<file path="src/rtl/mips_ctrl_pkg.sv">
// mips_ctrl_pkg
// Shared definitions for the multicycle MIPS control sequencer:
//   state_t        - sequencer state and its 3-bit encoding (exported on the state port)
//   STG_*          - bit index of each stage within stage_go / stage_done
//   END_OPCODE     - opcode that ends the program
//   stage_onehot() - stage_go pattern owned by a stage state
//   is_stage()     - true for the five busy states FETCH..WB
package mips_ctrl_pkg;

    typedef enum logic [2:0] {
        ST_IDLE   = 3'd0,
        ST_FETCH  = 3'd1,
        ST_DECODE = 3'd2,
        ST_EXEC   = 3'd3,
        ST_MEM    = 3'd4,
        ST_WB     = 3'd5,
        ST_HALT   = 3'd6,
        ST_ERROR  = 3'd7
    } state_t;

    localparam int STG_IF  = 0;
    localparam int STG_ID  = 1;
    localparam int STG_EX  = 2;
    localparam int STG_MEM = 3;
    localparam int STG_WB  = 4;

    localparam logic [5:0] END_OPCODE = 6'b111111;

    function automatic logic [4:0] stage_onehot(input state_t s);
        case (s)
            ST_FETCH:  return 5'b00001 << STG_IF;
            ST_DECODE: return 5'b00001 << STG_ID;
            ST_EXEC:   return 5'b00001 << STG_EX;
            ST_MEM:    return 5'b00001 << STG_MEM;
            ST_WB:     return 5'b00001 << STG_WB;
            default:   return 5'b00000;
        endcase
    endfunction

    function automatic logic is_stage(input state_t s);
        return (s == ST_FETCH) || (s == ST_DECODE) || (s == ST_EXEC) ||
               (s == ST_MEM)   || (s == ST_WB);
    endfunction

endpackage

</file>
<file path="src/rtl/seq_watchdog.sv">
// seq_watchdog
// Per-stage timeout counter for stage_sequencer.
//   clk, rst   - clock, synchronous active-high reset
//   clear_i    - stage go issued this cycle; restarts the count
//   wait_i     - stage is waiting for its done this cycle
//   expired_o  - TIMEOUT cycles will have elapsed since the go at the next edge
// TIMEOUT = 0 disables expiry.
module seq_watchdog #(
    parameter int unsigned TIMEOUT = 64
) (
    input  logic clk,
    input  logic rst,
    input  logic clear_i,
    input  logic wait_i,
    output logic expired_o
);

    localparam int unsigned CW = (TIMEOUT < 2) ? 1 : $clog2(TIMEOUT + 1);

    // cnt_q holds the number of cycles elapsed since the go cycle
    logic [CW-1:0] cnt_q, cnt_d, elapsed;

    always_comb begin
        elapsed = clear_i ? '0 : cnt_q;
        cnt_d   = cnt_q;
        if (clear_i) begin
            cnt_d = CW'(1);
        end else if (wait_i && (cnt_q != CW'(TIMEOUT))) begin
            cnt_d = cnt_q + CW'(1);
        end
        // Expires during the cycle that ends the TIMEOUT-th cycle after the go
        expired_o = (TIMEOUT != 0) && (clear_i || wait_i) &&
                    ((32'(elapsed) + 32'd1) >= TIMEOUT);
    end

    always_ff @(posedge clk) begin
        if (rst) begin
            cnt_q <= '0;
        end else begin
            cnt_q <= cnt_d;
        end
    end

endmodule

</file>
<file path="src/rtl/stage_sequencer.sv">
// stage_sequencer
// Multicycle MIPS control sequencer: owns the stage token, issues one-cycle
// go pulses to IF/ID/EX/MEM/WB in turn and waits for each stage's done.
//   clk, rst                  - clock, synchronous active-high reset
//   start                     - begin execution from IDLE or HALT
//   stage_done[4:0]           - per-stage completion pulses (IF..WB)
//   end_program, mem_access,
//   reg_write                 - decode results, sampled on decode done
//   branch_taken              - execute result, sampled on execute done
//   stage_go[4:0]             - one-hot, one-cycle stage start pulse
//   pc_sel                    - branch-target select, coincident with fetch go
//   busy / halted / error     - FETCH..WB / HALT / ERROR
//   state[2:0]                - current state encoding
//   cycle_count, instr_count  - saturating busy-cycle and retire counters
// Build option: MEM_SKIP_EN - route around MEM/WB using the latched decode flags.
module stage_sequencer
    import mips_ctrl_pkg::*;
#(
    parameter int unsigned TIMEOUT = 64,
    parameter int unsigned CNT_W   = 32
) (
    input  logic             clk,
    input  logic             rst,
    input  logic             start,
    input  logic [4:0]       stage_done,
    input  logic             end_program,
    input  logic             mem_access,
    input  logic             reg_write,
    input  logic             branch_taken,
    output logic [4:0]       stage_go,
    output logic             pc_sel,
    output logic             busy,
    output logic             halted,
    output logic             error,
    output logic [2:0]       state,
    output logic [CNT_W-1:0] cycle_count,
    output logic [CNT_W-1:0] instr_count
);

    state_t             state_q, state_d, nxt;
    logic               entry_q, entry_d;   // stage state entered, go still owed
    logic [4:0]         go_q, go_d;
    logic               pc_q, pc_d;
    logic               mem_q, mem_d;
    logic               rw_q, rw_d;
    logic               br_q, br_d;
    logic [CNT_W-1:0]   cyc_q, cyc_d;
    logic [CNT_W-1:0]   ins_q, ins_d;

    logic               in_stage, waiting, done_ok, wd_expired, retire;

    assign in_stage = is_stage(state_q);
    // Done is only honoured after the go cycle, and only for the current stage
    assign waiting  = in_stage && !entry_q && (go_q == '0);
    assign done_ok  = waiting && |(stage_done & stage_onehot(state_q));

    seq_watchdog #(
        .TIMEOUT (TIMEOUT)
    ) u_watchdog (
        .clk       (clk),
        .rst       (rst),
        .clear_i   (|go_q),
        .wait_i    (waiting),
        .expired_o (wd_expired)
    );

    always_comb begin
        state_d = state_q;
        entry_d = 1'b0;
        go_d    = '0;
        pc_d    = 1'b0;
        mem_d   = mem_q;
        rw_d    = rw_q;
        br_d    = br_q;
        nxt     = state_q;
        retire  = 1'b0;
        case (state_q)
            ST_IDLE, ST_HALT: begin
                if (start) begin
                    state_d = ST_FETCH;
                    entry_d = 1'b1;
                end
            end
            ST_ERROR: begin
                state_d = ST_ERROR;
            end
            default: begin
                if (entry_q) begin
                    go_d = stage_onehot(state_q);
                    if (state_q == ST_FETCH) begin
                        pc_d = br_q;
                        br_d = 1'b0;
                    end
                end else if (done_ok) begin
                    case (state_q)
                        ST_FETCH: nxt = ST_DECODE;
                        ST_DECODE: begin
                            mem_d = mem_access;
                            rw_d  = reg_write;
                            nxt   = end_program ? ST_HALT : ST_EXEC;
                        end
                        ST_EXEC: begin
                            br_d = branch_taken;
`ifdef MEM_SKIP_EN
                            nxt = mem_q ? ST_MEM : (rw_q ? ST_WB : ST_FETCH);
`else
                            nxt = ST_MEM;
`endif
                        end
                        ST_MEM: begin
`ifdef MEM_SKIP_EN
                            nxt = rw_q ? ST_WB : ST_FETCH;
`else
                            nxt = ST_WB;
`endif
                        end
                        default: nxt = ST_FETCH;
                    endcase
                    state_d = nxt;
                    entry_d = (nxt != ST_HALT);
                    retire  = (nxt == ST_FETCH);
                end else if (wd_expired) begin
                    state_d = ST_ERROR;
                end
            end
        endcase

        cyc_d = (in_stage && (cyc_q != '1)) ? cyc_q + CNT_W'(1) : cyc_q;
        ins_d = (retire && (ins_q != '1)) ? ins_q + CNT_W'(1) : ins_q;
    end

    always_ff @(posedge clk) begin
        if (rst) begin
            state_q <= ST_IDLE;
            entry_q <= 1'b0;
            go_q    <= '0;
            pc_q    <= 1'b0;
            mem_q   <= 1'b0;
            rw_q    <= 1'b0;
            br_q    <= 1'b0;
            cyc_q   <= '0;
            ins_q   <= '0;
        end else begin
            state_q <= state_d;
            entry_q <= entry_d;
            go_q    <= go_d;
            pc_q    <= pc_d;
            mem_q   <= mem_d;
            rw_q    <= rw_d;
            br_q    <= br_d;
            cyc_q   <= cyc_d;
            ins_q   <= ins_d;
        end
    end

    // Decode flags only steer routing when MEM_SKIP_EN is set
    logic unused_sink;
`ifdef MEM_SKIP_EN
    assign unused_sink = ^END_OPCODE;
`else
    assign unused_sink = ^{END_OPCODE, mem_q, rw_q};
`endif

    assign stage_go    = go_q;
    assign pc_sel      = pc_q;
    assign busy        = in_stage;
    assign halted      = (state_q == ST_HALT);
    assign error       = (state_q == ST_ERROR);
    assign state       = state_q;
    assign cycle_count = cyc_q;
    assign instr_count = ins_q;

endmodule

</file>
<file path="config.mk">
export PLATFORM = ihp-sg13g2
export DESIGN_NAME = stage_sequencer
export DESIGN_NICKNAME = d
export VERILOG_FILES = /design/src/rtl/mips_ctrl_pkg.sv /design/src/rtl/seq_watchdog.sv /design/src/rtl/stage_sequencer.sv
export SDC_FILE = /design/constraint.sdc
export NUM_CORES = 1
export LEC_CHECK = 0
export BUFFER_PORTS_ARGS = -buffer_cell sg13g2_buf_2
export CORE_ASPECT_RATIO = 1.2
export CORE_UTILIZATION = 29
export DETAILED_ROUTE_END_ITERATION = 6
export GPL_TIMING_DRIVEN = 0
export HOLD_SLACK_MARGIN = 0.06
export PLACE_DENSITY_LB_ADDON = 0.3
export SLEW_MARGIN = 20
export SYNTH_ARGS = -nofsm -noshare
export SYNTH_HDL_FRONTEND = slang
export SYNTH_SLANG_ARGS = --single-unit
</file>
<file path="constraint.sdc">
create_clock -name clk -period 3.3 [get_ports clk]
set_input_delay 0.495 -clock clk [delete_from_list [all_inputs] [get_ports clk]]
set_output_delay 0.495 -clock clk [all_outputs]
set_load 0.01 [all_outputs]
</file>
<file path="ihp-sg13g2_excerpts/config.mk">
# Excerpt of ihp-sg13g2/config.mk
# A value set with ?= is a default, which the design's own settings replace.
export DONT_USE_CELLS += \
sg13g2_lgcp_1 \
sg13g2_sighold \
sg13g2_slgcp_1 \
sg13g2_dfrbp_2
export CORE_MARGIN ?= 17.5
export PLACE_DENSITY ?= 0.65
export MIN_ROUTING_LAYER    ?= Metal2
export MAX_ROUTING_LAYER    ?= Metal5
</file>
<file path="ihp-sg13g2_excerpts/tech.lef">
# Excerpt of ihp-sg13g2/lef/sg13g2_tech.lef
LAYER Metal2
  TYPE ROUTING ;
  DIRECTION VERTICAL ;
  PITCH 0.48 ;
  WIDTH 0.20 ;
END Metal2
LAYER Metal3
  TYPE ROUTING ;
  DIRECTION HORIZONTAL ;
  PITCH 0.42 ;
  WIDTH 0.20 ;
END Metal3
LAYER Metal4
  TYPE ROUTING ;
  DIRECTION VERTICAL ;
  PITCH 0.48 ;
  WIDTH 0.20 ;
END Metal4
LAYER Metal5
  TYPE ROUTING ;
  DIRECTION HORIZONTAL ;
  PITCH 0.42 ;
  WIDTH 0.20 ;
END Metal5
# Excerpt of ihp-sg13g2/lef/sg13g2_stdcell.lef
SITE CoreSite
  CLASS CORE ;
  SIZE 0.48 BY 3.78 ;
END CoreSite
</file>
<file path="ihp-sg13g2_excerpts/setRC.tcl">
# Excerpt of ihp-sg13g2/setRC.tcl
# kohm/um and pF/um, for estimates until the routed wires are extracted.
set_layer_rc -layer Metal2 -resistance 2.53519E-03 -capacitance 1.69121E-04
set_layer_rc -layer Metal3 -resistance 1.54329E-03 -capacitance 1.82832E-04
set_layer_rc -layer Metal4 -resistance 6.31424E-04 -capacitance 1.66454E-04
set_layer_rc -layer Metal5 -resistance 6.84051E-04 -capacitance 8.57431E-05
set_wire_rc -signal -resistance 2.07259E-03 -capacitance 1.73072E-04
set_wire_rc -clock -resistance 2.48603E-03 -capacitance 1.44812E-04
</file>
<file path="ihp-sg13g2_excerpts/cells.lib">
/* An excerpt, not the whole library; the values are those that the flow read. Cells: for some kinds
   of gate, the type with the most instances after synthesis (run 1). Some cells of the worst setup
   path after layout (run 1) are included. Some of that path's arcs have their delay table, with
   only the index points near the path's slews and loads. Where several tables fit an arc's edges,
   the slowest sets its delay; tables that set no delay on this path are left out. The other tables
   are samples, cut to their first index points. Other cells, attributes and tables are omitted. */
/* ihp-sg13g2/lib/sg13g2_stdcell_typ_1p20V_25C.lib */
library (sg13g2_stdcell_typ_1p20V_25C) {
  delay_model : table_lookup;
  capacitive_load_unit (1,pf);
  leakage_power_unit : "1pW";
  time_unit : "1ns";
  voltage_unit : "1V";
  input_threshold_pct_fall : 50;
  input_threshold_pct_rise : 50;
  nom_temperature : 25;
  nom_voltage : 1.2;
  output_threshold_pct_fall : 50;
  output_threshold_pct_rise : 50;
  slew_lower_threshold_pct_fall : 20;
  slew_lower_threshold_pct_rise : 20;
  slew_upper_threshold_pct_fall : 80;
  slew_upper_threshold_pct_rise : 80;
  operating_conditions (sg13g2_stdcell_typ_1p20V_25C) {
    process : 1;
    temperature : 25;
    voltage : 1.2;
  }
  power_lut_template (POWER_7x7ds1) {
    variable_1 : input_transition_time;
    variable_2 : total_output_net_capacitance;
  }
  lu_table_template (TIMING_DELAY_7x7ds1) {
    variable_1 : input_net_transition;
    variable_2 : total_output_net_capacitance;
  }
  power_lut_template (passive_POWER_7x1ds1) {
    variable_1 : input_transition_time;
  }
  cell (sg13g2_a21o_1) {
    area : 12.7008;
    pin (X) {
      direction : "output";
      function : "((A1*A2)+B1)";
      max_capacitance : 0.3;
      timing () {
        related_pin : "A1";
        timing_sense : positive_unate;
        timing_type : combinational;
        when : "!B1";
        cell_fall (TIMING_DELAY_7x7ds1) {
          index_1 ("0.0186, 0.0966, 0.174");
          index_2 ("0.001, 0.0234, 0.039");
          values ( \
            "0.0920313, 0.15567, 0.191379", \
            "0.121914, 0.18623, 0.222115", \
            "0.142003, 0.208081, 0.244239" \
          );
        }
      }
    }
    pin (A1) {
      direction : "input";
      capacitance : 0.00271758;
    }
    pin (A2) {
      direction : "input";
      capacitance : 0.00280734;
    }
    pin (B1) {
      direction : "input";
      capacitance : 0.00263163;
    }
  }
  cell (sg13g2_a21oi_1) {
    area : 9.072;
    cell_leakage_power : 114.477;
    pin (Y) {
      direction : "output";
      function : "!((A1*A2)+B1)";
      max_capacitance : 0.3;
    }
    pin (A1) {
      direction : "input";
      capacitance : 0.00301392;
    }
    pin (A2) {
      direction : "input";
      capacitance : 0.00304949;
    }
    pin (B1) {
      direction : "input";
      capacitance : 0.00287829;
    }
  }
  cell (sg13g2_buf_2) {
    area : 9.072;
    pin (X) {
      direction : "output";
      function : "A";
      max_capacitance : 0.6;
      timing () {
        related_pin : "A";
        timing_sense : positive_unate;
        timing_type : combinational;
        cell_rise (TIMING_DELAY_7x7ds1) {
          index_1 ("0.0966, 0.174, 0.3294");
          index_2 ("0.001, 0.0468");
          values ( \
            "0.0935084, 0.164723", \
            "0.117733, 0.190429", \
            "0.152792, 0.229717" \
          );
        }
      }
    }
    pin (A) {
      direction : "input";
      capacitance : 0.00261926;
    }
  }
  cell (sg13g2_dfrbpq_1) {
    area : 48.9888;
    cell_leakage_power : 510.516;
    pin (Q) {
      direction : "output";
      function : "IQ";
      max_capacitance : 0.3;
      timing () {
        related_pin : "CLK";
        timing_sense : non_unate;
        timing_type : rising_edge;
        cell_rise (TIMING_DELAY_7x7ds1) {
          index_1 ("0.0186, 0.0966");
          index_2 ("0.001, 0.0234, 0.039");
          values ( \
            "0.156312, 0.221556, 0.264872", \
            "0.193883, 0.259702, 0.303134" \
          );
        }
      }
    }
    pin (CLK) {
      direction : "input";
      capacitance : 0.00276968;
      internal_power () {
        rise_power (passive_POWER_7x1ds1) {
          index_1 ("0.0186, 0.0966");
          values ( \
            "0.0110468, 0.0106605" \
          );
        }
      }
    }
    pin (D) {
      direction : "input";
      capacitance : 0.00141962;
    }
    pin (RESET_B) {
      direction : "input";
      capacitance : 0.00508666;
    }
    ff (IQ,IQN) {
      clear : "RESET_B'";
      clocked_on : "CLK";
      next_state : "D";
    }
  }
  cell (sg13g2_mux2_1) {
    area : 18.144;
    pin (X) {
      direction : "output";
      function : "(!S*A0)+(S*A1)";
      max_capacitance : 0.3;
      timing () {
        related_pin : "S";
        timing_sense : negative_unate;
        timing_type : combinational;
        when : "(A0 * !A1)";
        cell_fall (TIMING_DELAY_7x7ds1) {
          index_1 ("0.0186, 0.0966, 0.174");
          index_2 ("0.001, 0.0234");
          values ( \
            "0.138607, 0.204684", \
            "0.171992, 0.237997", \
            "0.193266, 0.259153" \
          );
        }
      }
    }
    pin (A0) {
      direction : "input";
      capacitance : 0.00278055;
    }
    pin (A1) {
      direction : "input";
      capacitance : 0.00288461;
    }
    pin (S) {
      direction : "input";
      capacitance : 0.00505031;
    }
  }
  cell (sg13g2_nand3_1) {
    area : 9.072;
    cell_leakage_power : 87.1848;
    pin (Y) {
      direction : "output";
      function : "!(A*B*C)";
      max_capacitance : 0.3;
    }
    pin (A) {
      direction : "input";
      capacitance : 0.00287977;
    }
    pin (B) {
      direction : "input";
      capacitance : 0.00300949;
    }
    pin (C) {
      direction : "input";
      capacitance : 0.00297917;
    }
  }
  cell (sg13g2_nand3b_1) {
    area : 12.7008;
    pin (Y) {
      direction : "output";
      function : "!(!A_N*B*C)";
      max_capacitance : 0.3;
      timing () {
        related_pin : "B";
        timing_sense : negative_unate;
        timing_type : combinational;
        cell_fall (TIMING_DELAY_7x7ds1) {
          index_1 ("0.0966, 0.174");
          index_2 ("0.001, 0.0234");
          values ( \
            "0.0810279, 0.225939", \
            "0.0980159, 0.25704" \
          );
        }
      }
    }
    pin (A_N) {
      direction : "input";
      capacitance : 0.00222256;
    }
    pin (B) {
      direction : "input";
      capacitance : 0.00297309;
    }
    pin (C) {
      direction : "input";
      capacitance : 0.00298984;
    }
  }
  cell (sg13g2_nor2_1) {
    area : 7.2576;
    cell_leakage_power : 82.9235;
    pin (Y) {
      direction : "output";
      function : "!(A+B)";
      max_capacitance : 0.3;
    }
    pin (A) {
      direction : "input";
      capacitance : 0.00304068;
    }
    pin (B) {
      direction : "input";
      capacitance : 0.00291906;
    }
  }
  cell (sg13g2_nor2_2) {
    area : 10.8864;
    pin (Y) {
      direction : "output";
      function : "!(A+B)";
      max_capacitance : 0.3;
      timing () {
        related_pin : "B";
        timing_sense : negative_unate;
        timing_type : combinational;
        cell_rise (TIMING_DELAY_7x7ds1) {
          index_1 ("0.174, 0.3294");
          index_2 ("0.001, 0.0234");
          values ( \
            "0.062146, 0.161613", \
            "0.0767924, 0.204997" \
          );
        }
      }
    }
    pin (A) {
      direction : "input";
      capacitance : 0.00580332;
    }
    pin (B) {
      direction : "input";
      capacitance : 0.00560432;
    }
  }
  cell (sg13g2_xor2_1) {
    area : 14.5152;
    cell_leakage_power : 184.817;
    pin (X) {
      direction : "output";
      function : "(A^B)";
      max_capacitance : 0.3;
      internal_power () {
        related_pin : "B";
        rise_power (POWER_7x7ds1) {
          index_1 ("0.0186, 0.0966, 0.174");
          index_2 ("0.001, 0.0234");
          values ( \
            "0.00742155, 0.00698425", \
            "0.00669373, 0.00663575", \
            "0.00653117, 0.00655329" \
          );
        }
      }
    }
    pin (A) {
      direction : "input";
      capacitance : 0.00574527;
    }
    pin (B) {
      direction : "input";
      capacitance : 0.00513561;
    }
  }
}
</file>
After elaboration in Yosys (flattened, before gate mapping)
Cells that the tools add are included.
W data, S select, Z words.
{ "word_totals": {"reg_bits": 82, "inputBits": 12, "out_inout_bits": 76, "elab_cells": 86} }
{ "classes": {"n_addsub": 4, "n_lt_le_gt_ge": 1, "n_eq_ne": 15, "n_mux": 25, "bitwise_logic": 4, "n_reduce_logical": 28} }
{ "op_table": {"columns": ["cell", "count"], "rows": [
  ["$add A32 B1 Y32 const B", 2],
  ["$ne A32 B32 Y1 const B", 2],
  ["$ge A32 B7 Y1 const B", 1],
  ["$pmux W5 S5", 1],
  ["$mux W3", 8],
  ["$reduce_or A5 Y1", 3],
  ["$eq A3 B3 Y1 const B", 4],
  ["$mux W1", 12],
  ["$pmux W3 S4", 1],
  ["$reduce_or A6 Y1", 2],
  ["$add A7 B1 Y8 const B", 1],
  ["$add A7 B1 Y7 const B", 1],
  ["$logic_and A1 B1 Y1", 7],
  ["$mux W7", 1],
  ["$ne A7 B7 Y1 const B", 1],
  ["$eq A3 B1 Y1 const B", 2],
  ["$eq A3 B2 Y1 const B", 2],
  ["$pmux W3 S2", 1],
  ["$reduce_bool A2 Y1", 3],
  ["$and A5 B5 Y5", 1],
  ["$logic_not A5 Y1", 1],
  ["$logic_or A1 B1 Y1", 5],
  ["$reduce_and A4 Y1", 1],
  ["$reduce_bool A4 Y1", 1],
  ["11 further kinds", 13]
]} }

Longest topological paths before layout
Gate-level depths: netlist (run 1).
{ "depth": {"ltp_word": 16, "mapped_depth": 11, "depth_no_buf": 6} }

By module
A second synthesis (run 1) with hierarchy kept.
{ "unflattened": {"cells_unflattened": 513, "hier_area_um2": 8328.1} }
{ "by_module_without_submodules": {"columns": ["module", "n_inst", "cells_each", "area_each_um2", "seq_area_each_um2"], "rows": [
  ["stage_sequencer", 1, 470, 7640.4, 3674.2],
  ["seq_watchdog", 1, 43, 687.7, 342.9]
]} }

Worst setup path before layout (run 1)
No wires, ideal clock.
{ "synth_path": {"path_type": "input to register", "startpoint": "in stage_done[3]", "endpoint": "reg ins_q[18], in the netlist instr_count[18]", "setup_time_ns": 0.122, "arrival_time_ns": 1.422, "t_required_ns": 3.178, "setup_slack_ns": 1.756, "cell_stages": 8, "n_path_buf": 2, "cell_sequence": "mux2_1 > a22oi_1 > a221oi_1 > buf_2 > buf_8 > nand3_1 > nor2_2 > mux2_1"} }
{ "synth_between": {"elab_chain_len": 7} }
{ "synth_rtl": {"columns": ["item", "line", "text"], "rows": [
  ["start, declared", "stage_sequencer.sv:25", "input logic [4:0] stage_done,"],
  ["$and A5 B5 Y5", "stage_sequencer.sv:55", "assign done_ok = waiting && |(stage_done & stage_onehot(state_q));"],
  ["$reduce_or A5 Y1", "stage_sequencer.sv:55", null],
  ["$logic_and A1 B1 Y1", "stage_sequencer.sv:55", null],
  ["$mux W1", "stage_sequencer.sv:94", "end else if (done_ok) begin"],
  ["$mux W1", "stage_sequencer.sv:88", "if (entry_q) begin"],
  ["$mux W1", "stage_sequencer.sv:77", "case (state_q)"],
  ["$logic_and A1 B1 Y1", "stage_sequencer.sv:129", "ins_d = (retire && (ins_q != '1)) ? ins_q + CNT_W'(1) : ins_q;"],
  ["end signal, assigned", "stage_sequencer.sv:152", "ins_q <= ins_d;"],
  ["end, declared", "stage_sequencer.sv:48", "logic [CNT_W-1:0] ins_q, ins_d;"]
]} }
Every way passes these cells.
A chain may end at the register's enable or synchronous reset.

Worst setup path in the final report (run 1)
{ "layout_path": {"startpoint": "reg state_q[0], in the netlist state[0]", "endpoint": "reg ins_q[18], in the netlist instr_count[18]"} }
{ "layout_between": {"elab_chain_len": 12, "elab_cells_between_ends": 28, "cone_classes": "eq/ne (8); mux (8); bitwise (1); reduce/logical (11)"} }
{ "layout_rtl": {"columns": ["item", "line", "text"], "rows": [
  ["start, declared", "stage_sequencer.sv:40", "state_t state_q, state_d, nxt;"],
  ["start signal, assigned", "stage_sequencer.sv:144", "state_q <= state_d;"],
  ["branches (longest 10 deep; another with $pmux W3 S4)", null, null],
  ["$mux W1 (*)", "stage_sequencer.sv:77", null],
  ["$logic_and A1 B1 Y1 (*)", "stage_sequencer.sv:129", null]
]} }
Mark *: on every way between the ends. The select of a mux whose other input is x is not followed.

Use of the excerpt's cells after synthesis (run 1)
{ "synth_cell_usage": {"columns": ["cell_type", "count", "total_area_um2"], "rows": [
  ["dfrbpq_1", 82, 4017.1],
  ["nor2_1", 70, 508.0],
  ["nand3_1", 44, 399.2],
  ["xor2_1", 41, 595.1],
  ["a21oi_1", 23, 208.7],
  ["buf_2", 11, 99.8],
  ["mux2_1", 3, 54.4],
  ["a21o_1", 2, 25.4],
  ["nand3b_1", 2, 25.4],
  ["nor2_2", 1, 10.9],
  ["types not in the excerpt (25)", 218, 2248.0],
  ["total", 497, 8191.9]
]} }

Cell delays on the worst setup path of the routed design (run 1)
Extracted parasitics: loads include the wires, and delays are computed at the effective capacitance, not at the whole load.
{ "layout_path_start": {"path_type": "register to register", "launch_clock_arrival_ns": 0.3003} }
{ "layout_path_arcs": {"columns": ["cell_type", "arc", "edge_in_out", "wire_delay_in_ns", "input_transition_ns", "fanout", "load_cap_pF", "cell_delay_ns", "out_arrival_ns"], "rows": [
  ["dfrbpq_1", "CLK -> Q", "rise -> rise", 0.0000, 0.0304, 3, 0.0177, 0.2104, 0.5107],
  ["buf_8", "A -> X", "rise -> rise", 0.0002, 0.0795, 3, 0.0124, 0.0899, 0.6008],
  ["buf_1", "A -> X", "rise -> rise", 0.0000, 0.0226, 8, 0.0340, 0.1460, 0.7469],
  ["nand3b_1", "B -> Y", "rise -> fall", 0.0002, 0.1439, 1, 0.0034, 0.1076, 0.8546],
  ["a21o_1", "A1 -> X", "fall -> fall", 0.0000, 0.0679, 3, 0.0161, 0.1540, 1.0086],
  ["a221oi_1", "A1 -> Y", "fall -> rise", 0.0003, 0.0657, 1, 0.0103, 0.2073, 1.2162],
  ["buf_2", "A -> X", "rise -> rise", 0.0002, 0.1910, 4, 0.0245, 0.1589, 1.3752],
  ["buf_8", "A -> X", "rise -> rise", 0.0003, 0.0639, 3, 0.0144, 0.0831, 1.4586],
  ["buf_1", "A -> X", "rise -> rise", 0.0001, 0.0227, 8, 0.0408, 0.1650, 1.6237],
  ["nand3_1", "B -> Y", "rise -> fall", 0.0009, 0.1711, 4, 0.0263, 0.2709, 1.8955],
  ["nor2_2", "B -> Y", "fall -> rise", 0.0004, 0.2397, 1, 0.0064, 0.0954, 1.9914],
  ["mux2_1", "S -> X", "rise -> fall", 0.0001, 0.0780, 1, 0.0029, 0.1697, 2.1612]
]} }
{ "layout_capture": {"arrival_time_ns": 2.1612, "t_required_ns": 3.4793, "setup_slack_ns": 1.3181} }

==> flow_metrics.py, run 1 <==
metrics = {
    "grt": {
        "overflow": 0,
        "track_usage": 0.0590,
        "grt_pass1_vias": 4029,
        "antenna_found_initial": 0,
        "grt_pass1_wl_um": 27200,
        "grt_max_degree": 17,
    },
    "synth": {
        "synthCells": 497,
        "ys_top_cells_by_area": "dfrbpq_1 (49%), xor2_1 (7.3%), nor2_1 (6.2%)",
        "syn_avg_cell_area_um2": 16.5,
        "synth_top_area_cell": "dfrbpq_1",
        "syn_area_um2": 8190,
        "ys_types": 35,
        "synth_top_cell_area_share": 0.490,
        "synth_seq_cells": 82,
        "yosysSeqAreaShare": 0.490,
        "synth_warnings": 1,
    },
    "floorplan": {
        "core_area_um2": 27800,
        "rows": 48,
        "die_w_um": 188,
        "dieArea_um2": 41300,
        "nWellTaps": 0,
        "io_pins": 88,
        "start_util": 0.295,
        "die_h_um": 219,
    },
    "timing": {
        "max_slew.worst_pin.slew_ns": 0.431,
        "min_period_over_period": 0.601,
        "hold_ws_ns": 0.277,
        "setup_ws_ns": 1.32,
        "hold_violations": 0,
        "period_needed_ns": 1.98,
        "setup_tns_ns": 0,
        "finalMaxSlewViolations": 0,
        "drv_fanout": 1,
        "rsz0062_at_grt": "no",
        "setup_viol": 0,
        "max_slew_margin": 0.828,
        "fin_skew_ns": 0.0102,
        "max_freq_ghz": 0.505,
    },
    "drt": {
        "drtAntennaViolNets": 0,
        "vias_per_cell": 5.65,
        "wl_per_cell_um": 24.8,
        "metal4RoutedLength_um": 436,
        "drtPass1Iterations": 4,
        "metal3_length_um": 7470,
        "wl_metal2_um": 9780,
        "drt-initial-drc-count": 259,
        "vias": 4035,
        "top_layer": "Metal4",
        "route.detailed.drc": 0,
        "routed_wl_um": 17700,
    },
    "cells_and_area": {
        "n_antenna_cell": 0,
        "syn2layout_area_growth_pct": 28.4,
        "final_cell_area_um2": 10500,
        "drive_above_1_share": 0.175,
        "final_net_count": 714,
    },
    "placed_design": {
        "dpl_cell_area_um2": 9690,
        "dp_hpwl_um": 14000,
        "place_ws_ns": 1.24,
        "gp_congestion": 0.519,
        "numPortBuffers": 84,
    },
    "clock_tree": {
        "clock-sinks": 82,
        "ctsHoldBuffers": 0,
        "cts_root_buffer": "buf_8",
        "insertion_delay_ns": 0.30,
        "cts.clk_slew.worst_paths_ns": 0.03,
        "clk_path_buf_depth": 2,
        "cts.htree.levels": 4,
        "cts_tree": "built",
        "cts_resized": 0,
        "cts-buffers-inserted": 17,
        "cts_setup_buffers": 0,
    },
    "critical_path": {
        "crit_type": "reg -> reg",
        "cp-end-kind": "flip-flop",
        "cp-start-kind": "flip-flop",
        "required_ns": 3.48,
        "crit_arrival_ns": 2.16,
        "crit_fanout": 8,
    },
    "status": {
        "status": "finished with violations",
        "failed_checks": "fanout limit",
    },
    "run": {
        "cap_violations": 0,
    },
    "power_and_ir_drop": {
        "total_leakage_power_nw": 1120,
        "power.density_nw_per_um2": 280,
        "peakVddDrop_mv": 2.20,
    },
    "hold_path": {
        "hold_path_class": "reg -> reg",
    },
}
[cells in the mapped netlist]
| cell | n |
|---|---|
| dfrbpq_1 | 82 |
| nor2_1 | 70 |
| nand3_1 | 44 |
| xor2_1 | 41 |
| nand4_1 | 34 |
| nand2_1 | 25 |
| a21oi_1 | 23 |
| and2_1 | 20 |
| inv_1 | 19 |
| o21ai_1 | 18 |
| buf_1 | 16 |
| and4_1 | 14 |
| buf_2 | 11 |
| nor3_1 | 11 |
| and3_1 | 9 |
| xnor2_1 | 9 |
| a221oi_1 | 6 |
| nor2b_1 | 6 |
| or3_1 | 6 |
| buf_8 | 5 |
| nor4_1 | 5 |
| mux2_1 | 3 |
| a21o_1 | 2 |
| a21oi_2 | 2 |
| a22oi_1 | 2 |
| buf_4 | 2 |
| nand3b_1 | 2 |
| or2_1 | 2 |
| or4_1 | 2 |
| nand2b_1 | 1 |
| nor2_2 | 1 |
| nor2b_2 | 1 |
| nor3_2 | 1 |
| nor4_2 | 1 |
| tiehi | 1 |
[layout make-up]
cell class,instances,area (um2)
inverter,19,103
fill,1825,17300
clock inverter,14,76.2
tie,82,595
buffer,34,363
timing repair buffer,105,914
multi-input combinational,361,3700
clock buffer,17,749
sequential,82,4020
[path summary, 6_finish.rpt]
check            from         endpoint  slack [ns]  cells after the start
min reg2reg      br_q           pc_sel        0.28                      1
max          state[0]  instr_count[18]        1.32                     11
max reg2reg  state[0]  instr_count[18]        1.32                     11
min              br_q           pc_sel        0.28                      1
[sequential cells by signal, summed over array words and instances, names as in the netlist]
register	flops
cycle_count	32
instr_count	32
u_watchdog.cnt_q	7
stage_go	5
state	3
br_q	1
entry_q	1
pc_sel	1
[metal layers]
metal,up-vias,global-route usage
Metal4,0,0
Metal2,1811,0.155
Metal5,-,0
Metal3,87,0.0886
Metal1,2137,-
[stage by stage]
| step | instances | utilization | total power (W) |
|---|---|---|---|
| after floorplan | 578 | - | 0.00175 |
| after global placement | 662 | 0.343 | 0.00186 |
| after detailed placement | 683 | 0.349 | 0.00188 |
| after CTS | 714 | 0.379 | 0.00298 |
| after global routing | 714 | 0.379 | 0.00306 |
| final | 714 | 0.379 | 0.00295 |
[report_power, final]
group	total, W	internal (W)	switching (W)
clock network	0.00108	0.000738	0.000344
logic	0.000425	0.000186	0.000239
registers	0.00144	0.00141	0.0000306
[cell usage in the layout (no fill, tap or decap), types with 5 or more instances in the layout]
cell and count:
inv_1 33, a21oi_1 23, o21ai_1 18, nand4_1 34, a221oi_1 6, and2_1 20, buf_8 6, xnor2_1 9
nand2_1 25, or3_1 6, buf_2 95, and4_1 14, nor3_1 11, nand3_1 44, tiehi 82, nor4_1 5
buf_1 37, dfrbpq_1 82, and3_1 9, buf_16 16, xor2_1 41, nor2b_1 6, nor2_1 70
[logic make-up (layout without fill, tap and decap cells)]
group / count (synthesis) / after routing / share of synthesized area
buffers and inverters: 53 / 189 / 0.0569
muxes: 3 / 3 / 0.00664
xor gates and xnor gates: 50 / 50 / 0.0886
DFF: 82 / 82 / 0.490
other: 1 / 82 / 0.000886
AOI/OAI and AO/OA: 53 / 53 / 0.0653
and+or+nand+nor: 255 / 255 / 0.291
[worst max-delay path, cell delays in order, from the launching register on]
cell and delay [ns]:
dfrbpq_1 0.21, buf_8 0.09, buf_1 0.15, nand3b_1 0.11, a21o_1 0.15, a221oi_1 0.21
buf_2 0.16, buf_8 0.08, buf_1 0.17, nand3_1 0.27, nor2_2 0.10, mux2_1 0.17
Note: power is estimated with default switching activity, not from simulation.
==> run 2, diff against run 1 <==
==> constraint.sdc (replaced) <==
create_clock -name clk -period 1.8 [get_ports clk]
set_input_delay 0.27 -clock clk [delete_from_list [all_inputs] [get_ports clk]]
set_output_delay 0.27 -clock clk [all_outputs]
set_load 0.01 [all_outputs]
==> run 2 against run 1 <==
Against the previous run:
- the run still ends with fanout limit unresolved
- combinational power is 93% higher
- wire length is 0.55% higher
- die area stayed put
- sequential share of layout area is 0.23 points lower
- setup slack worse by 1.2 ns
- non-clock buffer count is 5 higher
- first-iteration DRC count stayed put
- clock-buffer cell count stayed put
- hold slack worse by 0.11 ns
- critical path depth stayed put
- clock skew is 0.00057 ns lower
- highest routed layer unchanged
==> flow_metrics.py, run 2 (synthesis results as in run 1) <==
metrics = {
    "placed_design": {
        "place_inst": 683,
        "gp_congestion": 0.519,
        "numPortBuffers": 84,
        "dp_hpwl_um": 14000,
        "place_ws_ns": -0.176,
    },
    "clock_tree": {
        "cts.clk_slew.worst_paths_ns": 0.03,
        "clock-sinks": 82,
        "cts_tree": "built",
        "cts.htree.levels": 4,
        "clk_path_buf_depth": 2,
        "insertion_delay_ns": 0.30,
        "cts_root_buffer": "buf_8",
        "cts-buffers-inserted": 17,
    },
    "timing": {
        "max_slew_margin": 0.829,
        "hold_violations": 0,
        "rsz0062_at_grt": "yes",
        "drv_fanout": 1,
        "min_period_over_period": 0.943,
        "fin_skew_ns": 0.00962,
        "period_needed_ns": 1.70,
        "max_freq_ghz": 0.589,
        "setup_ws_ns": 0.103,
        "setup_viol": 0,
        "finalMaxSlewViolations": 0,
        "max_slew.worst_pin.slew_ns": 0.430,
    },
    "cells_and_area": {
        "final_net_count": 719,
        "most-common-layout-cells": "buf_2 (98), tiehi (82), dfrbpq_1 (80), nor2_1 (70), nand3_1 (44)",
        "fin_cells": 719,
        "syn2layout_area_growth_pct": 29.3,
        "n_antenna_cell": 0,
        "fin_util": 0.381,
        "drive_above_1_share": 0.186,
        "mostFrequentLayoutCell": "buf_2",
    },
    "run": {
        "cap_violations": 0,
    },
    "hold_path": {
        "hold_end": "entry_q",
        "holdPathStages": 3,
        "hold_path_class": "in -> reg",
        "hold_path_startpoint": "start",
    },
    "floorplan": {
        "core_area_um2": 27800,
        "die_h_um": 219,
        "start_util": 0.295,
        "rows": 48,
        "die_w_um": 188,
        "dieArea_um2": 41300,
        "io_pins": 88,
        "nWellTaps": 0,
    },
    "grt": {
        "track_usage": 0.0590,
        "grt_pass1_vias": 4040,
        "grt_pass1_wl_um": 27200,
        "antenna_found_initial": 0,
        "grt_max_degree": 17,
        "overflow": 0,
    },
    "status": {
        "failed_checks": "fanout limit",
        "status": "finished with violations",
    },
    "critical_path": {
        "reg2reg_from": "state[2]",
        "critPathLaunch": "state[2]",
        "r2r-end": "instr_count[18]",
        "crit_type": "reg -> reg",
        "regToRegSetupSlack_ns": 0.10,
        "rr_worst_depth": 11,
        "crit_fanout": 8,
        "cp-end-kind": "flip-flop",
        "cp-start-kind": "flip-flop",
        "required_ns": 1.98,
        "crit_arrival_ns": 1.88,
    },
    "drt": {
        "vias": 4045,
        "drt-initial-drc-count": 259,
        "route.detailed.drc": 0,
        "vias_per_cell": 5.63,
        "routed_wl_um": 17800,
        "drtPass1Iterations": 4,
        "wl_per_cell_um": 24.7,
        "drtAntennaViolNets": 0,
    },
    "power_and_ir_drop": {
        "peakVddDrop_mv": 4.29,
        "total_leakage_power_nw": 1120,
        "power.density_nw_per_um2": 515,
    },
}
-- run 2: changes by cell type in the layout (fill, tap and decap cells not counted), sizes merged --
cell	delta
buf	+5
-- run 2: critical path, cell delays in order (launching register included) --
cell      delay (ns)
dfrbpq_2        0.20
buf_8           0.08
nor2b_2         0.13
a22oi_1         0.16
a221oi_1        0.25
buf_2           0.16
buf_8           0.08
buf_4           0.10
nand3_1         0.09
buf_4           0.11
nor2_2          0.05
mux2_1          0.17
-- run 2: area by class of cell --
| cell class | instances | area [um2] |
|---|---|---|
| Clock inverter | 14 | 76.2 |
| Tie cell | 82 | 595 |
| Buffer | 34 | 363 |
| Fill cell | 1822 | 17200 |
| Timing Repair Buffer | 110 | 978 |
| Inverter | 19 | 103 |
| Multi-Input combinational cell | 361 | 3710 |
| Clock buffer | 17 | 749 |
| Sequential cell | 82 | 4020 |
-- run 2: routing by layer --
layer / global-route usage / wire length [um] / vias up
Metal1: - / - / 2147
Metal2: 0.155 / 9890 / 1819
Metal3: 0.0886 / 7490 / 79
Metal4: 0 / 393 / 0
Metal5: 0 / 0 / -
-- run 2: where the power goes --
group,internal [W],total [W],switching (W)
Clock,0.00135,0.00199,0.000635
Sequential,0.00258,0.00264,0.0000560
Combinational,0.000370,0.000822,0.000452
-- run 2: timing repair --
| action | in CTS | in global routing |
|---|---|---|
| gates resized for setup | 3 | 7 |
| setup buffers | 2 | 3 |
| hold buffers | 0 | 0 |
| pin swaps | 3 | 3 |
| endpoints found under the setup margin | 11 | 21 |
-- run 2: worst max path at each step --
stage / to / depth (start not counted) / slack [ns]
6_report: instr_count[18] / 11 / 0.10
5_1_grt: instr_count[18] / 13 / -0.008
4_1_cts: instr_count[18] / 12 / 0.001
3_5_place_dp: instr_count[18] / 11 / -0.18
3_3_place_gp: instr_count[18] / 11 / 0.12
2_1_floorplan: instr_count[18] / 11 / 0.35
-- run 2: through the flow --
stage | total power, W | hold slack, ns | instance area [um2] | setup TNS (ns)
after floorplan | 0.00321 | 0.255 | 8780 | 0
after global placement | 0.00341 | 0.269 | 9540 | 0
after detailed placement | 0.00344 | 0.275 | 9690 | -0.665
after CTS | 0.00547 | 0.148 | 10500 | 0
after global routing | 0.00566 | 0.147 | 10600 | -0.00784
final | 0.00545 | 0.171 | 10600 | 0
==> run 3, diff against run 2 <==
--- a/config.mk
+++ b/config.mk
@@ -6,6 +6,8 @@
 export NUM_CORES = 1
 export LEC_CHECK = 0
 export BUFFER_PORTS_ARGS = -buffer_cell sg13g2_buf_2
+export CELL_PAD_IN_SITES_DETAIL_PLACEMENT = 1
+export CELL_PAD_IN_SITES_GLOBAL_PLACEMENT = 1
 export CORE_ASPECT_RATIO = 1.2
 export CORE_UTILIZATION = 29
 export DETAILED_ROUTE_END_ITERATION = 6
==> run 3 against run 2 <==
Against the previous run:
- the run still ends with fanout limit unresolved
- clock-buffer cell count unchanged
- final cell count is 2.1% higher
- clock skew rose by 0.0014 ns
- setup slack improved by 0.015 ns
- first-iteration DRC count down 17%
- combinational power is 14% higher
- register-to-register slack improved by 0.02 ns
- clock power is essentially flat
- via count grew 1.2%
- wire length is 8.4% higher
==> flow_metrics.py, run 3 (synthesis results as in run 1) <==
metrics = {
    "drt": {
        "metal3_length_um": 7650,
        "vias": 4095,
        "wl_per_cell_um": 26.3,
        "route.detailed.drc": 0,
        "drt-initial-drc-count": 215,
        "drtAntennaViolNets": 0,
        "drtPass1Iterations": 4,
        "wl_metal2_um": 11400,
        "routed_wl_um": 19300,
        "vias_per_cell": 5.58,
        "metal4RoutedLength_um": 186,
    },
    "clock_tree": {
        "insertion_delay_ns": 0.31,
        "cts-buffers-inserted": 17,
        "clock-sinks": 82,
        "cts_root_buffer": "buf_8",
        "clk_path_buf_depth": 2,
        "cts.htree.levels": 4,
        "cts.clk_slew.worst_paths_ns": 0.03,
        "cts_tree": "built",
    },
    "critical_path": {
        "crit_fanout": 7,
        "crit_arrival_ns": 1.86,
        "crit_type": "reg -> reg",
        "cp.depth": 12,
        "cp-end-kind": "flip-flop",
        "endpoint": "instr_count[18]",
        "reg2reg_from": "state[0]",
        "regToRegSetupSlack_ns": 0.12,
        "cp_slowest_cell": "a221oi_1",
        "required_ns": 1.98,
        "critPathLaunch": "state[0]",
        "crit_chain": "buf_8, buf_16, nand3b_1, a21o_1, a221oi_1, buf_2, buf_8, buf_16, nand3_1, buf_4, nor2_2, mux2_1",
        "slowest_delay_ns": 0.23,
        "path_delay_family": "buffers and inverters",
        "r2r-end": "instr_count[18]",
        "rr_worst_depth": 12,
        "cp-start-kind": "flip-flop",
        "crit_buf_inv": 6,
    },
    "power_and_ir_drop": {
        "pwr-share-comb": 0.168,
        "swShare": 0.214,
        "peakVddDrop_mv": 4.66,
        "clkPwrFrac": 0.358,
        "internal_power_w": 0.00438,
        "pwr-share-seq": 0.474,
        "power.density_nw_per_um2": 514,
        "switching_power_w": 0.00119,
        "total_leakage_power_nw": 1050,
    },
    "grt": {
        "grt_max_degree": 17,
        "grt_use_metal2": 0.176,
        "grt_use_metal3": 0.0918,
        "track_usage": 0.0644,
        "busiest_layer": "Metal2",
        "overflow": 0,
        "grt_use_metal4": 0,
        "grt_pass1_wl_um": 30000,
        "antenna_found_initial": 0,
        "grt_pass1_vias": 4266,
    },
    "floorplan": {
        "core_area_um2": 27800,
        "dieArea_um2": 41300,
        "nWellTaps": 0,
        "die_w_um": 188,
        "start_util": 0.295,
        "rows": 48,
        "die_h_um": 219,
        "io_pins": 88,
    },
    "placed_design": {
        "gp_congestion": 0.514,
        "dp_hpwl_um": 14900,
        "numPortBuffers": 84,
        "dpl_cell_area_um2": 9690,
    },
    "cells_and_area": {
        "n_antenna_cell": 0,
        "syn2layout_area_growth_pct": 32.3,
        "fin_util": 0.390,
        "final_cell_area_um2": 10800,
        "mostFrequentLayoutCell": "buf_2",
        "final_net_count": 734,
        "most-common-layout-cells": "buf_2 (99), tiehi (82), dfrbpq_1 (79), nor2_1 (70), buf_1 (47)",
        "drive_above_1_share": 0.193,
        "fill_cells": 1999,
    },
    "timing": {
        "hold_violations": 0,
        "max_slew_margin": 0.895,
        "setup_viol": 0,
        "drv_fanout": 1,
        "period_needed_ns": 1.68,
        "max_slew.worst_pin.slew_ns": 0.264,
        "max_freq_ghz": 0.595,
        "min_period_over_period": 0.934,
        "fin_skew_ns": 0.0110,
        "rsz0062_at_grt": "yes",
        "finalMaxSlewViolations": 0,
    },
    "status": {
        "status": "finished with violations",
        "failed_checks": "fanout limit",
    },
    "run": {
        "cap_violations": 0,
    },
    "hold_path": {
        "hold_path_class": "in -> reg",
    },
}
## run 3: how the worst min path moves through the flow
stage | from | to | cells past startpoint
after floorplan | br_q | pc_sel | 1
after global placement | br_q | pc_sel | 1
after detailed placement | br_q | pc_sel | 1
after CTS | start | entry_q | 3
after global routing | start | entry_q | 3
final | start | entry_q | 3
## run 3: power by group through the flow
| stage | combinational [W] | clock (W) | sequential, W |
|---|---|---|---|
| floorplan | 0.000549 | 0 | 0.00266 |
| global placement | 0.000753 | 0 | 0.00266 |
| detailed placement | 0.000800 | 0 | 0.00266 |
| CTS | 0.000820 | 0.00204 | 0.00264 |
| global route | 0.00102 | 0.00212 | 0.00265 |
| finish | 0.000937 | 0.00200 | 0.00264 |
## run 3: repair_timing
item / CTS / global route
endpoints found under the setup margin: 23 / 45
setup buffers: 3 / 17
hold buffers: 0 / 0
pin swaps: 3 / 11
gates resized for setup: 6 / 22
## run 3: area by class of cell
class	count	area, um2	area share
Sequential cell	82	4020	0.371
Multi-Input combinational cell	361	3730	0.344
Timing Repair Buffer	125	1180	0.109
Clock buffer	17	749	0.0691
Tie cell	82	595	0.0549
Buffer	34	377	0.0348
Inverter	19	103	0.00954
Clock inverter	14	76.2	0.00703
## run 3: metal layers
layer	vias up	part of all wire
Metal1	2177	-
Metal3	38	0.40
Metal4	0	0.0097
Metal2	1880	0.59
Metal5	-	0
## run 3: per-stage QoR
step | total power, W | cells | worst slack [ns] | setup TNS, ns | hold WS (ns)
6_report | 0.00557 | 734 | 0.118 | 0 | 0.179
5_1_grt | 0.00580 | 734 | -0.0824 | -0.562 | 0.133
4_1_cts | 0.00550 | 717 | 0.000614 | 0 | 0.151
3_5_place_dp | 0.00346 | 683 | -0.232 | -1.45 | 0.273
3_3_place_gp | 0.00341 | 662 | 0.0877 | 0 | 0.277
2_1_floorplan | 0.00321 | 578 | 0.350 | 0 | 0.255
## run 3: worst reg2reg max path, stage delays in order, from the launching register on
cell	delay, ns
dfrbpq_2	0.19
buf_8	0.08
buf_16	0.07
nand3b_1	0.10
a21o_1	0.16
a221oi_1	0.23
buf_2	0.16
buf_8	0.09
buf_16	0.07
nand3_1	0.08
buf_4	0.11
nor2_2	0.05
mux2_1	0.17
